===== src/rtl/env_burst_detector.sv =====
// Hysteresis/debounce burst detector on the unsigned envelope stream.
// Optional feature: define ENV_PEAK_HOLD_EN to report the peak sample of each completed burst.
module env_burst_detector #(
   parameter int DW      = 13,
   parameter int ON_CNT  = 4,
   parameter int OFF_CNT = 8,
   parameter int CW      = 16
) (
   input  logic          clk,
   input  logic          reset,
   input  logic [DW-1:0] env_in,
   input  logic          env_valid,
   input  logic [DW-1:0] thr_on,
   input  logic [DW-1:0] thr_off,
   output logic          detect,
   output logic          onset,
   output logic [CW-1:0] event_cnt,
   output logic [CW-1:0] dur_out,
   output logic          dur_valid,
   output logic [DW-1:0] peak_out
);

   localparam int CMAX = (ON_CNT > OFF_CNT) ? ON_CNT : OFF_CNT;
   localparam int NW   = $clog2(CMAX + 1);

   typedef enum logic [1:0] {IDLE, ARM, ACTIVE, RELEASE} state_t;

   state_t        state;
   logic [NW-1:0] cnt;
   logic [NW-1:0] cnt_inc;
   logic [CW-1:0] dur_acc;
   logic [CW-1:0] dur_nxt;
   logic [DW-1:0] thr_eff;
   logic          hi;
   logic          lo;
   logic          start_run;
   logic          burst_end;

   // Release level is clamped to the onset level so a misconfigured pair cannot invert the hysteresis.
   always_comb begin
      thr_eff   = (thr_off < thr_on) ? thr_off : thr_on;
      hi        = (env_in >= thr_on);
      lo        = (env_in < thr_eff);
      cnt_inc   = cnt + 1'b1;
      dur_nxt   = (&dur_acc) ? dur_acc : dur_acc + 1'b1;
      start_run = env_valid && (state == IDLE) && hi;
      burst_end = env_valid && lo &&
                  (((state == ACTIVE) && (OFF_CNT == 1)) ||
                   ((state == RELEASE) && (cnt_inc == NW'(OFF_CNT))));
   end

   always_ff @(posedge clk) begin
      if (reset) begin
         state     <= IDLE;
         cnt       <= '0;
         detect    <= 1'b0;
         onset     <= 1'b0;
         event_cnt <= '0;
         dur_acc   <= '0;
         dur_out   <= '0;
         dur_valid <= 1'b0;
      end else begin
         onset     <= 1'b0;
         dur_valid <= 1'b0;
         if (env_valid) begin
            case (state)
               IDLE: begin
                  if (hi) begin
                     if (ON_CNT == 1) begin
                        state     <= ACTIVE;
                        cnt       <= '0;
                        detect    <= 1'b1;
                        onset     <= 1'b1;
                        event_cnt <= (&event_cnt) ? event_cnt : event_cnt + 1'b1;
                        dur_acc   <= CW'(ON_CNT);
                     end else begin
                        state <= ARM;
                        cnt   <= NW'(1);
                     end
                  end
               end
               ARM: begin
                  if (!hi) begin
                     state <= IDLE;
                     cnt   <= '0;
                  end else if (cnt_inc == NW'(ON_CNT)) begin
                     state     <= ACTIVE;
                     cnt       <= '0;
                     detect    <= 1'b1;
                     onset     <= 1'b1;
                     event_cnt <= (&event_cnt) ? event_cnt : event_cnt + 1'b1;
                     dur_acc   <= CW'(ON_CNT);
                  end else begin
                     cnt <= cnt_inc;
                  end
               end
               ACTIVE, RELEASE: begin
                  dur_acc <= dur_nxt;
                  if (burst_end) begin
                     state     <= IDLE;
                     cnt       <= '0;
                     detect    <= 1'b0;
                     dur_out   <= dur_nxt;
                     dur_valid <= 1'b1;
                  end else if (lo) begin
                     state <= RELEASE;
                     cnt   <= (state == ACTIVE) ? NW'(1) : cnt_inc;
                  end else begin
                     state <= ACTIVE;
                     cnt   <= '0;
                  end
               end
               default: begin
                  state <= IDLE;
                  cnt   <= '0;
               end
            endcase
         end
      end
   end

`ifdef ENV_PEAK_HOLD_EN
   logic [DW-1:0] peak_run;
   logic [DW-1:0] peak_nxt;

   assign peak_nxt = (env_in > peak_run) ? env_in : peak_run;

   always_ff @(posedge clk) begin
      if (reset) begin
         peak_run <= '0;
         peak_out <= '0;
      end else begin
         if (start_run)
            peak_run <= env_in;
         else if (env_valid && (state != IDLE))
            peak_run <= peak_nxt;
         if (burst_end)
            peak_out <= peak_nxt;
      end
   end
`else
   logic unused_start;
   assign unused_start = start_run;
   assign peak_out     = '0;
`endif

endmodule


===== config.mk =====
export PLATFORM = asap7
export DESIGN_NAME = env_burst_detector
export DESIGN_NICKNAME = d
export VERILOG_FILES = /design/src/rtl/env_burst_detector.sv
export SDC_FILE = /design/constraint.sdc
export NUM_CORES = 1
export LEC_CHECK = 0
export BUFFER_PORTS_ARGS = -buffer_cell BUFx2_ASAP7_75t_R
export CORE_MARGIN = 1
export CORE_UTILIZATION = 45
export CORNER = BC
export DETAILED_ROUTE_END_ITERATION = 12
export PLACE_DENSITY_LB_ADDON = 0.1
export SLEW_MARGIN = 20
export SYNTH_ARGS = -nofsm -noshare
export SYNTH_HDL_FRONTEND = slang
export SYNTH_SLANG_ARGS = --single-unit

===== constraint.sdc =====
# times in ps, capacitances in fF
create_clock -name clk -period 400 [get_ports clk]
set_input_delay 40 -clock clk [delete_from_list [all_inputs] [get_ports clk]]
set_output_delay 40 -clock clk [all_outputs]
set_load 0.5 [all_outputs]

* Word-level counts from Yosys, hierarchy flattened
Index checks and enable logic that the tools add are counted.
Widths: inputs -> output; s select.
** Storage, ports and cells
- Flip-flop bits (word level) :: 57
- Input port bits :: 42
- Output and inout bits :: 48
- Logic and storage cells :: 69
** Cells by class
- Add/sub/neg operators :: 3
- Order comparisons :: 3
- Equal/unequal tests :: 10
- Multiplexer cells :: 24
- Bitwise operators :: 5
- Reduce and logical (&&, ||, !) cells :: 16
** Operators with widths (count)
- $mux 16 :: 3
- $add 16x1->16 const B :: 2
- $pmux 16 s2 :: 1
- $reduce_and 16->1 :: 2
- $lt 13x13->1 :: 2
- $mux 4 :: 6
- $ge 13x13->1 :: 1
- $mux 13 :: 1
- $pmux 4 s3 :: 1
- $reduce_and 5->1 :: 2
- $mux 2 :: 4
- $ne 2x2->1 const B :: 4
- $mux 1 :: 6
- $pmux 2 s3 :: 1
- $reduce_and 3->1 :: 2
- $not 1->1 :: 5
- $add 4x1->4 const B :: 1
- $eq 2x2->1 const B :: 2
- $eq 4x3->1 const B :: 1
- $eq 4x4->1 const B :: 1
- $reduce_and 4->1 :: 1
- $reduce_or 4->1 :: 1
- $logic_and 1x1->1 :: 3
- $ne 3x3->1 const B :: 1
- 7 further kinds :: 7

* Depth between registers and ports, before layout
Gate-level depths: netlist of the first run.
- Word-level depth :: 7
- Gate-level depth with buffers :: 15
- Mapped depth without buffers :: 11

* Worst setup path after synthesis of the first run
OpenSTA, ideal clock, no wires.
- Path kind :: input to register
- Start :: input port thr_off[11]
- End :: register dur_out[0]
- Setup time :: 10.1 ps
- Arrival :: 337.7 ps
- Required time :: 389.9 ps
- Setup slack :: 52.2 ps
- Cell stages on the path :: 14
- Buffers on the path :: 3
- Cell sequence :: BUFx6f > XNOR2x1 > OA211x2 > AND3x4 > AO21x1 > AO21x1 > BUFx6f > AO21x1 > MAJx2 > AO222x2 > OR3x2 > BUFx4f > OR4x1 > OA211x2
** Between the ends
- Cells in the longest elaborated chain, start to end :: 6
** Ends and longest elaborated chain
- from (decl) :: line 14 : input logic [DW-1:0] thr_off,
- $lt 13x13->1 :: line 41 : thr_eff = (thr_off < thr_on) ? thr_off : thr_on;
- $mux 13 (*) :: line 41
- $lt 13x13->1 (*) :: line 43 : lo = (env_in < thr_eff);
- $logic_and 1x1->1 (*) (2 in series) :: line 47 : burst_end = env_valid && lo &&
- $reduce_and 3->1 (no line) (*)
- to (signal assigned) :: line 103 : dur_out <= dur_nxt;
- to (decl) :: line 18 : output logic [CW-1:0] dur_out,
Every way passes the cells marked *; elsewhere a longest branch is shown, timed or not.
A chain may end at the register's enable or synchronous reset.

* Final worst setup path of the first run
- Start :: register event_cnt[3]
- End :: register event_cnt[12]
** Between the ends
- Cells in the longest elaborated chain, start to end :: 3
- Elaborated cells on any way between the ends :: 4
- Classes of those cells :: add/sub: 1; bitwise: 1; reduce/logical: 2
** Ends and longest elaborated chain
- from (decl) :: line 17 : output logic [CW-1:0] event_cnt,
- from (signal assigned) :: line 74 : event_cnt <= (&event_cnt) ? event_cnt : event_cnt + 1'b1;
- from (signal assigned) :: line 91 : event_cnt <= (&event_cnt) ? event_cnt : event_cnt + 1'b1;
- parallel branches: the longest is 3 deep, another holds $add 16x1->16
Parallel ways; which one is timed is not known.

==> flow_summary_export.csv, run 1 <==
group,metric,value,unit
clock_network,cts_root_buf,"BUFx4",
power_and_ir_drop,pwr-share-seq,35.9,%
worst_setup_path,cp-start-kind,"register",
sta,rsz0062_at_grt,"no",
synth,synth-xor-area-share,6.74,%
placement,dpl.hpwl,1010,um
floorplanning,chipWidth,14.0,um
global_route,grt_pass1_wl,2110,um
global_route,grt_overflow,0,
layout,design_area,73.9,um2
routing,drt-total-wl,1280,um
layout,nets,662,
clock_network,cts_max_level,3,
global_route,grt_usage,8.17,%
synth,ys_types,43,
sta,finalMaxSlewViolations,0,
routing,wl_per_cell,1.79,um
power_and_ir_drop,peakVddDrop,2.33,mV
power_and_ir_drop,p_int,0.460,mW
sta,max_clock_freq,2.84,GHz
clock_network,cts_sinks,57,
layout,drive_gt1_share,37.4,%
sta,setup_viol,0,
clock_network,cts_hold_buf,0,
sta,finalCritPeriodShare,87.9,%
power_and_ir_drop,p_sw,0.148,mW
synth,yosys.area_share.simple,26.5,%
synth,ys_seq_elements,57,
floorplanning,start_util,45.7,%
power_and_ir_drop,cellPowerDensity,8230,mW/mm2
synth,synthAdderAreaFrac,1.21,%
placement,portBuffers,76,
floorplanning,fp.dieArea,196,um2
synth,netlist_area,64.9,um2
routing,ant_nets,0,
layout,layout_common_cells,"80 x INVx1, 77 x BUFx2, 57 x DFFHQNx1, 36 x AO21x1, 34 x NAND2x1",
clock_network,cts_buffer_depth,2,
layout,diodes,0,
power_and_ir_drop,pwr-share-clk,45.2,%
hold_path,hold_path_class,"in2reg",
sta,worstMarginPinSlew,101,ps
placement,placed_area,71.1,um2
global_route,grt_pass1_vias,4871,
floorplanning,num_rows,44,
synth,async_flop_share,0,%
synth,synthFlopType,"DFFHQNx1",
layout,postLayoutCoreUtil,52.1,%
clock_network,clk_latency,46,ps
clock_network,cts_resized,0,
sta,fin_crit,352,ps
global_route,grt_max_degree,27,
layout,final_common_cell,"INVx1",
synth,postSynthAreaPerCell,0.118,um2
clock_network,clk_pin_slew,16,ps
synth,synth_compound_area_share,29.3,%
worst_setup_path,worst_ep_required_time,439,ps
worst_setup_path,path_class,"reg2reg",
worst_setup_path,crit_arrival,391,ps
routing,vias,4903,
sta,finalHoldViolations,0,
layout,syn2layout_area_growth,14.0,%
clock_network,cts_made_buffers,9,
floorplanning,core_area,142,um2
run,maxCapViolCount,0,
power_and_ir_drop,leakage,46.9,nW
routing,drc,0,
clock_network,postCtsSetupRepairBufs,0,
power_and_ir_drop,switching_share,24.4,%
synth,ys_seq_area_share,25.6,%
floorplanning,io_pins,90,
routing,drtIter0Drc,102,
synth,syn_inst,551,
sta,tns,0,ps
routing,first_pass_iters,3,
synth,synth_comb_area_leader,"compound AO/OA/AOI/OAI gates",
worst_setup_path,end_kind,"register",
clock_network,cts_tree,"built",
floorplanning,die_h,14.0,um
placement,place_congestion,0.570,
synth,ys_warn_count,1,
sta,relSlewSlack,68.5,%
worst_setup_path,cp_max_fo,10,
power_and_ir_drop,p_comb_share,18.9,%
status,status,"finished clean",
sta,fin_skew,2.79,ps
routing,via_per_inst,6.88,
worst max-delay path, stage by stage, from the launching register on:
cell and delay (ps):
DFFHQNx1 48, OR5x1 46, OR4x1 36, OR4x1 32, OR2x2 20, OR3x1 28
OR3x1 25, NAND3x1 38, OR2x2 30, XNOR2x2 22, AND2x2 14
per-stage QoR:
step | hold slack (ps) | cells | setup slack, ps | power [mW]
6_report | 19.6 | 713 | 48.3 | 0.608
5_1_grt | 17.5 | 713 | 41.8 | 0.623
4_1_cts | 17.5 | 713 | 52.1 | 0.611
3_5_place_dp | 38.9 | 697 | 15.1 | 0.341
3_3_place_gp | 38.6 | 697 | 18.0 | 0.340
2_1_floorplan | 37.7 | 563 | 52.2 | 0.323
Yosys cell counts, drive strengths merged, types with 6 or more instances:
cell | n | area share, %
OR2 | 12 | 1.6
BUF | 40 | 5.1
DFFHQN | 57 | 26
OA21 | 24 | 3.8
AND2 | 32 | 4.3
OA211 | 21 | 3.8
NAND2 | 34 | 4.6
AO22 | 9 | 1.9
AND3 | 19 | 2.7
MAJ | 6 | 1.2
OR3 | 34 | 4.6
XNOR2 | 22 | 5.5
NOR2 | 22 | 3.0
OR4 | 16 | 2.5
AOI211 | 11 | 3.0
AO21 | 36 | 4.9
AOI21 | 19 | 3.4
OR5 | 6 | 1.1
INV | 80 | 5.4
OAI21 | 16 | 2.9
power groups by stage:
stage	sequential (mW)	combinational [mW]	clock (mW)
floorplan	0.224	0.0994	0
global placement	0.226	0.114	0
detailed placement	0.226	0.114	0
CTS	0.219	0.115	0.278
global route	0.218	0.120	0.284
finish	0.219	0.115	0.275
routing by layer:
metal	global-route usage (%)	wire [um]
M2	16.4	472
M3	17.4	648
M4	2.42	89
M5	3.42	65
M6	0	0
M7	0	0
cell families after synthesis:
logic type / count (synthesis)
AO/OA/AOI/OAI: 157
adder cells (fa/ha/maj): 6
flip-flops: 57
other: 1
buffers and inverters: 120
AND/OR/NAND/NOR: 183
XOR/XNOR: 27
final cells by class:
class                   count  area [um2]
inverters                  80        3.50
well taps                  88        2.57
flip-flops and latches     57        16.6
repair buffers             86        6.53
fillers                   772        67.8
tie cells                  13       0.569
clock buffers              16        2.80
multi-input cells         373        41.3
final timing paths:
check                        startpoint                    endpoint  slack, ps  depth (start not counted)
max           event_cnt[3]$_SDFFE_PP0P_  event_cnt[12]$_SDFFE_PP0P_         48                         10
min                           env_valid       state[0]$_SDFFE_PP0P_         20                          3
min reg2reg  event_cnt[15]$_SDFFE_PP0P_  event_cnt[15]$_SDFFE_PP0P_         39                          1
max reg2reg   event_cnt[3]$_SDFFE_PP0P_  event_cnt[12]$_SDFFE_PP0P_         48                         10
state kept, by name, indices dropped and copies added (netlist names):
signal,flops
cnt,4
detect,1
dur_acc,16
dur_out,16
dur_valid,1
event_cnt,16
onset,1
state,2
Note: power is estimated with default switching activity, not from simulation.
==> run 2: changes to the inputs <==
Settings changed: BUFFER_PORTS_ARGS -buffer_cell BUFx2_ASAP7_75t_R to -buffer_cell BUFx4_ASAP7_75t_R.
==> run 2 against run 1 <==
  * Register-to-register slack about the same
  * Setup slack improved by 1.4 ps
  * Non-clock buffer count decreased by 3
  * Clock skew decreased by 0.086 ps
  * Highest routed layer unchanged
==> flow_summary_export.csv, run 2 (same netlist as run 1, synthesis figures left out) <==
group,metric,value,unit
sta,rsz0062_at_grt,"no",
clock_network,postCtsSetupRepairBufs,0,
power_and_ir_drop,p_int,0.407,mW
power_and_ir_drop,pwr-share-seq,39.8,%
worst_setup_path,cp_slowest_cell,"DFFHQNx1",
power_and_ir_drop,peakVddDrop,2.24,mV
status,status,"finished clean",
floorplanning,num_rows,44,
sta,finalHoldViolations,0,
clock_network,cts_resized,0,
clock_network,clk_pin_slew,15,ps
worst_setup_path,worst_ep_required_time,438,ps
floorplanning,fp.dieArea,196,um2
worst_setup_path,end_kind,"register",
sta,max_clock_freq,2.85,GHz
worst_setup_path,r2r_slack,50,ps
power_and_ir_drop,pwr-share-clk,38.7,%
clock_network,cts_hold_buf,0,
worst_setup_path,path_cells,"OR5x1, OR4x1, OR4x1, OR2x2, OR3x1, OR3x1, NAND3x1, OR2x2, XNOR2x2, AND2x2",
sta,tns,0,ps
clock_network,cts_buffer_depth,2,
worst_setup_path,crit_arrival,389,ps
power_and_ir_drop,p_sw,0.143,mW
hold_path,holdPathStages,3,
global_route,grt_pass1_vias,4763,
routing,first_pass_iters,4,
layout,postLayoutCoreUtil,53.0,%
worst_setup_path,endpoint,"event_cnt[12]$_SDFFE_PP0P_",
sta,fin_skew,2.70,ps
sta,worstMarginPinSlew,152,ps
layout,final_common_cell,"BUFx4",
clock_network,clk_latency,46,ps
floorplanning,chipWidth,14.0,um
sta,setup_viol,0,
worst_setup_path,ff2ff_path_depth,10,
layout,syn2layout_area_growth,15.9,%
clock_network,cts_tree,"built",
worst_setup_path,reg2reg_to,"event_cnt[12]$_SDFFE_PP0P_",
layout,nets,659,
layout,reg.largest.list,"dur_acc: 16 flops, dur_out: 16 flops, event_cnt: 16 flops",
routing,drt-total-wl,1300,um
clock_network,cts_root_buf,"BUFx4",
placement,place_congestion,0.535,
run,maxCapViolCount,0,
worst_setup_path,critPathBufInv,0,
worst_setup_path,path_class,"reg2reg",
worst_setup_path,r2r-start,"event_cnt[3]$_SDFFE_PP0P_",
global_route,grt_overflow,0,
worst_setup_path,crit_cells,10,
worst_setup_path,cp_max_fo,10,
clock_network,cts_max_level,3,
hold_path,hold_path_class,"in2reg",
routing,vias,4858,
global_route,grt_max_degree,32,
placement,portBuffers,76,
sta,relSlewSlack,52.4,%
floorplanning,start_util,45.7,%
worst_setup_path,max_stage_delay,47,ps
global_route,grt_usage,8.29,%
sta,final.setup.worst_slack,49.6,ps
worst_setup_path,cp-start-kind,"register",
global_route,grt_pass1_wl,2110,um
floorplanning,core_area,142,um2
power_and_ir_drop,switching_share,26.0,%
worst_setup_path,critical-path-top-delay-family,"simple AND/OR/NAND/NOR gates",
sta,finalMaxSlewViolations,0,
layout,stdcell_count,709,
power_and_ir_drop,p_comb_share,21.5,%
layout,layout_common_cells,"85 x BUFx4, 80 x INVx1, 57 x DFFHQNx1, 36 x AO21x1, 34 x NAND2x1",
placement,dp.cells,694,
floorplanning,io_pins,90,
clock_network,cts_sinks,57,
floorplanning,die_h,14.0,um
routing,wl_per_cell,1.83,um
routing,via_per_inst,6.85,
worst_setup_path,crit_path_start,"event_cnt[3]$_SDFFE_PP0P_",
clock_network,cts_made_buffers,9,
placement,dpl_worst_slack,10.6,ps
placement,dpl.hpwl,1020,um
routing,ant_nets,0,
layout,diodes,0,
routing,drtIter0Drc,56,
layout,drive_gt1_share,37.0,%
routing,drc,0,
sta,finalCritPeriodShare,87.6,%
sta,fin_crit,350,ps
power_and_ir_drop,leakage,48.7,nW
power_and_ir_drop,cellPowerDensity,7320,mW/mm2
run 2: cell types whose count changed in the layout (fill, tap and decap cells not counted):
| cell | before | now |
|---|---|---|
| BUFx12 | 4 | 2 |
| BUFx2 | 77 | 2 |
| BUFx24 | 2 | 1 |
| BUFx3 | 8 | 5 |
| BUFx4 | 9 | 85 |
| BUFx4f | 0 | 1 |
run 2: per-layer routing:
metal / up-vias / track usage [%] / wire (um)
M1: 1998 / - / -
M2: 2591 / 17.3 / 510
M3: 203 / 17.2 / 656
M4: 66 / 2.93 / 78
M5: 0 / 2.82 / 49
M6: 0 / 0 / 0
M7: - / 0 / 0
run 2: final cells by class:
| type | count | area [um2] |
|---|---|---|
| inverter | 80 | 3.50 |
| tie | 13 | 0.569 |
| fill | 825 | 66.6 |
| timing repair buffer | 83 | 8.49 |
| sequential | 57 | 16.6 |
| tap | 88 | 2.57 |
| multi-input combinational | 373 | 41.3 |
| clock buffer | 15 | 2.08 |
run 2: worst min-delay path by stage:
stage / from / endpoint / slack (ps)
5_1_grt: env_valid / state[0]$_SDFFE_PP0P_ / 19
3_5_place_dp: event_cnt[15]$_SDFFE_PP0P_ / event_cnt[15]$_SDFFE_PP0P_ / 39
2_1_floorplan: event_cnt[15]$_SDFFE_PP0P_ / event_cnt[15]$_SDFFE_PP0P_ / 38
4_1_cts: env_valid / state[0]$_SDFFE_PP0P_ / 19
6_report: env_valid / state[0]$_SDFFE_PP0P_ / 21
3_3_place_gp: event_cnt[15]$_SDFFE_PP0P_ / event_cnt[15]$_SDFFE_PP0P_ / 39
run 2: power by group through the flow:
| stage | Clock (mW) | Combinational [mW] | Sequential (mW) |
|---|---|---|---|
| global placement | 0 | 0.118 | 0.226 |
| finish | 0.213 | 0.118 | 0.219 |
| CTS | 0.216 | 0.119 | 0.219 |
| detailed placement | 0 | 0.119 | 0.226 |
| floorplan | 0 | 0.0994 | 0.224 |
| global route | 0.223 | 0.124 | 0.219 |
run 2: tightest hold or removal path: stages:
cell	delay [ps]
BUFx4	20
AOI21x1	9
AOI211x1	8
run 2: per-stage QoR:
step	power (mW)	area, um2	hold WS (ps)
finish	0.550	75.2	20.5
global placement	0.344	73.1	38.7
global route	0.566	75.2	19.3
floorplan	0.323	65.4	37.7
detailed placement	0.345	73.1	38.9
CTS	0.554	75.2	18.7
==> run 3: changes to the inputs <==
Clock period 400 ps to 285 ps, I/O delays scaled along.
==> run 3 against run 2 <==
  * Clock power rose by 38%
  * Setup slack got worse by 62 ps
  * Cell area rose by 19%
  * Critical endpoint is now event_cnt[1]$_SDFFE_PP0P_
  * Combinational power rose by 97%
  * Via count rose by 12%
  * Cell count rose by 18%
  * Clock skew rose by 1.2 ps
  * Worst hold slack got worse by 11 ps
  * Sequential power rose by 40%
  * The flow now finishes with violations (setup timing)
==> flow_summary_export.csv, run 3 (same netlist as run 1, synthesis figures left out) <==
group,metric,value,unit
layout,nFillCells,773,
sta,fin_skew,3.89,ps
clock_network,cts_made_buffers,9,
hold_path,hold_path_class,"in2reg",
floorplanning,num_rows,44,
worst_setup_path,r2r_slack,-12,ps
sta,relSlewSlack,77.7,%
layout,nets,783,
hold_path,hold-path-endpoint,"state[0]$_SDFFE_PP0P_",
power_and_ir_drop,cellPowerDensity,9340,mW/mm2
clock_network,clk_latency,47,ps
hold_path,hp-start,"env_valid",
layout,diodes,0,
sta,finalCritPeriodShare,104,%
routing,vias,5453,
clock_network,cts_buffer_depth,2,
floorplanning,start_util,45.7,%
clock_network,cts_tree,"built",
status,violations,"setup timing",
global_route,grt_pass1_wl,2290,um
power_and_ir_drop,leakage,64.3,nW
floorplanning,chipWidth,14.0,um
worst_setup_path,end_kind,"register",
layout,stdcell_count,834,
worst_setup_path,cp-start-kind,"register",
worst_setup_path,crit_arrival,338,ps
routing,drt-total-wl,1430,um
sta,fin_crit,297,ps
floorplanning,core_area,142,um2
layout,layout_common_cells,"108 x BUFx3, 71 x INVx1, 70 x BUFx4, 56 x DFFHQNx1, 35 x AO21x1",
global_route,grt_pass1_vias,5018,
global_route,grt_max_degree,28,
power_and_ir_drop,peakVddDrop,4.24,mV
placement,place_congestion,0.552,
layout,drive_gt1_share,50.8,%
placement,dpl_worst_slack,-65.1,ps
sta,rsz0062_at_grt,"yes",
clock_network,cts_hold_buf,0,
sta,max_clock_freq,3.36,GHz
routing,wl_per_cell,1.71,um
sta,finalMaxSlewViolations,0,
layout,final_common_cell,"BUFx3",
floorplanning,die_h,14.0,um
global_route,grt_overflow,0,
routing,drtIter0Drc,90,
routing,first_pass_iters,3,
power_and_ir_drop,finalPower,0.834,mW
floorplanning,io_pins,90,
global_route,busiest_layer,"M2",
sta,setup_viol,26,
routing,via_per_inst,6.54,
worst_setup_path,worst_ep_required_time,325,ps
sta,tns,-144,ps
worst_setup_path,path_class,"reg2reg",
clock_network,cts_sinks,57,
placement,dp.cells,786,
sta,final.setup.worst_slack,-12.5,ps
worst_setup_path,ff2ff_path_depth,10,
global_route,grt_usage,8.94,%
run,maxCapViolCount,0,
worst_setup_path,cp_max_fo,5,
sta,worstMarginPinSlew,71.2,ps
clock_network,clk_pin_slew,15,ps
layout,reg.largest.list,"dur_acc: 16 flops, dur_out: 16 flops, event_cnt: 16 flops",
global_route,grt_use_m3,17.0,%
clock_network,cts_max_level,3,
floorplanning,fp.dieArea,196,um2
placement,portBuffers,76,
hold_path,holdPathStages,3,
worst_setup_path,r2r-start,"event_cnt[1]$_SDFFE_PP0P_",
clock_network,cts_root_buf,"BUFx4",
global_route,use_m4,3.05,%
global_route,grt_use_m2,20.9,%
layout,syn2layout_area_growth,37.6,%
status,status,"finished with violations",
routing,ant_nets,0,
routing,drc,0,
worst_setup_path,reg2reg_to,"event_cnt[1]$_SDFFE_PP0P_",
placement,dpl.hpwl,1090,um
sta,finalHoldViolations,0,
run 3: changes by cell type in the layout (fill, tap and decap cells not counted), moves of 6 or more:
cell	change
BUFx3	+103
BUFx4	-15
INVx2	+6
BUFx6f	+24
INVx1	-9
BUFx4f	+8
run 3: layout make-up:
| class | instances | area, um2 | share of cell area (%) |
|---|---|---|---|
| flip-flops and latches | 57 | 16.6 | 18.6 |
| multi-input cells | 374 | 42.4 | 47.5 |
| tie cells | 13 | 0.569 | 0.637 |
| repair buffers | 206 | 21.3 | 23.9 |
| clock inverters | 2 | 0.175 | 0.196 |
| inverters | 80 | 3.69 | 4.13 |
| clock buffers | 14 | 1.90 | 2.12 |
| well taps | 88 | 2.57 | 2.88 |
run 3: power by group:
group	switching, mW	leakage, nW	internal, mW
logic	0.0990	53.1	0.134
registers	0.00363	9.45	0.303
clock network	0.123	1.72	0.171
total	0.226	64.3	0.608
run 3: worst max-delay path by stage:
stage          slack (ps)                       from                    endpoint  cells past startpoint
6_report              -12  event_cnt[1]$_SDFFE_PP0P_   event_cnt[1]$_SDFFE_PP0P_                     10
2_1_floorplan         -46                thr_off[11]     dur_out[0]$_SDFFE_PP0P_                     14
4_1_cts               -14  event_cnt[4]$_SDFFE_PP0P_  event_cnt[12]$_SDFFE_PP0P_                     10
3_5_place_dp          -65                 thr_on[12]     dur_out[0]$_SDFFE_PP0P_                     13
3_3_place_gp          -63                 thr_on[12]     dur_out[0]$_SDFFE_PP0P_                     13
5_1_grt               -20  event_cnt[1]$_SDFFE_PP0P_   event_cnt[1]$_SDFFE_PP0P_                     10
run 3: metal layers:
layer	share of wire, %	wire length (um)
M7	0	0
M6	0	0
M5	2.9	42
M4	8.6	123
M3	47	664
M2	42	596
run 3: critical path, stage by stage (launching register included):
cell	delay (ps)
DFFHQNx1	39
OR5x1	42
OR4x1	30
OR4x1	28
OR2x2	19
OR3x1	22
OR3x2	32
NAND3x1	25
NOR2x1	16
XNOR2x2	23
AND2x2	14
run 3: through the flow:
step / hold slack [ps] / utilization (%) / instance area [um2]
after floorplan: 37.7 / - / 66.3
after global placement: 38.6 / 57.8 / 81.9
after detailed placement: 39.7 / 57.8 / 81.9
after CTS: 7.16 / 61.5 / 87.2
after global routing: 6.70 / 62.9 / 89.2
final: 9.47 / 62.9 / 89.2
run 3: repair_timing:
| item | 4_1_cts | 5_1_grt |
|---|---|---|
| pin swaps | 38 | 35 |
| endpoints found under the setup margin | 37 | 39 |
| gates cloned | 4 | 0 |
| resized for setup | 51 | 19 |
| setup buffers | 13 | 16 |
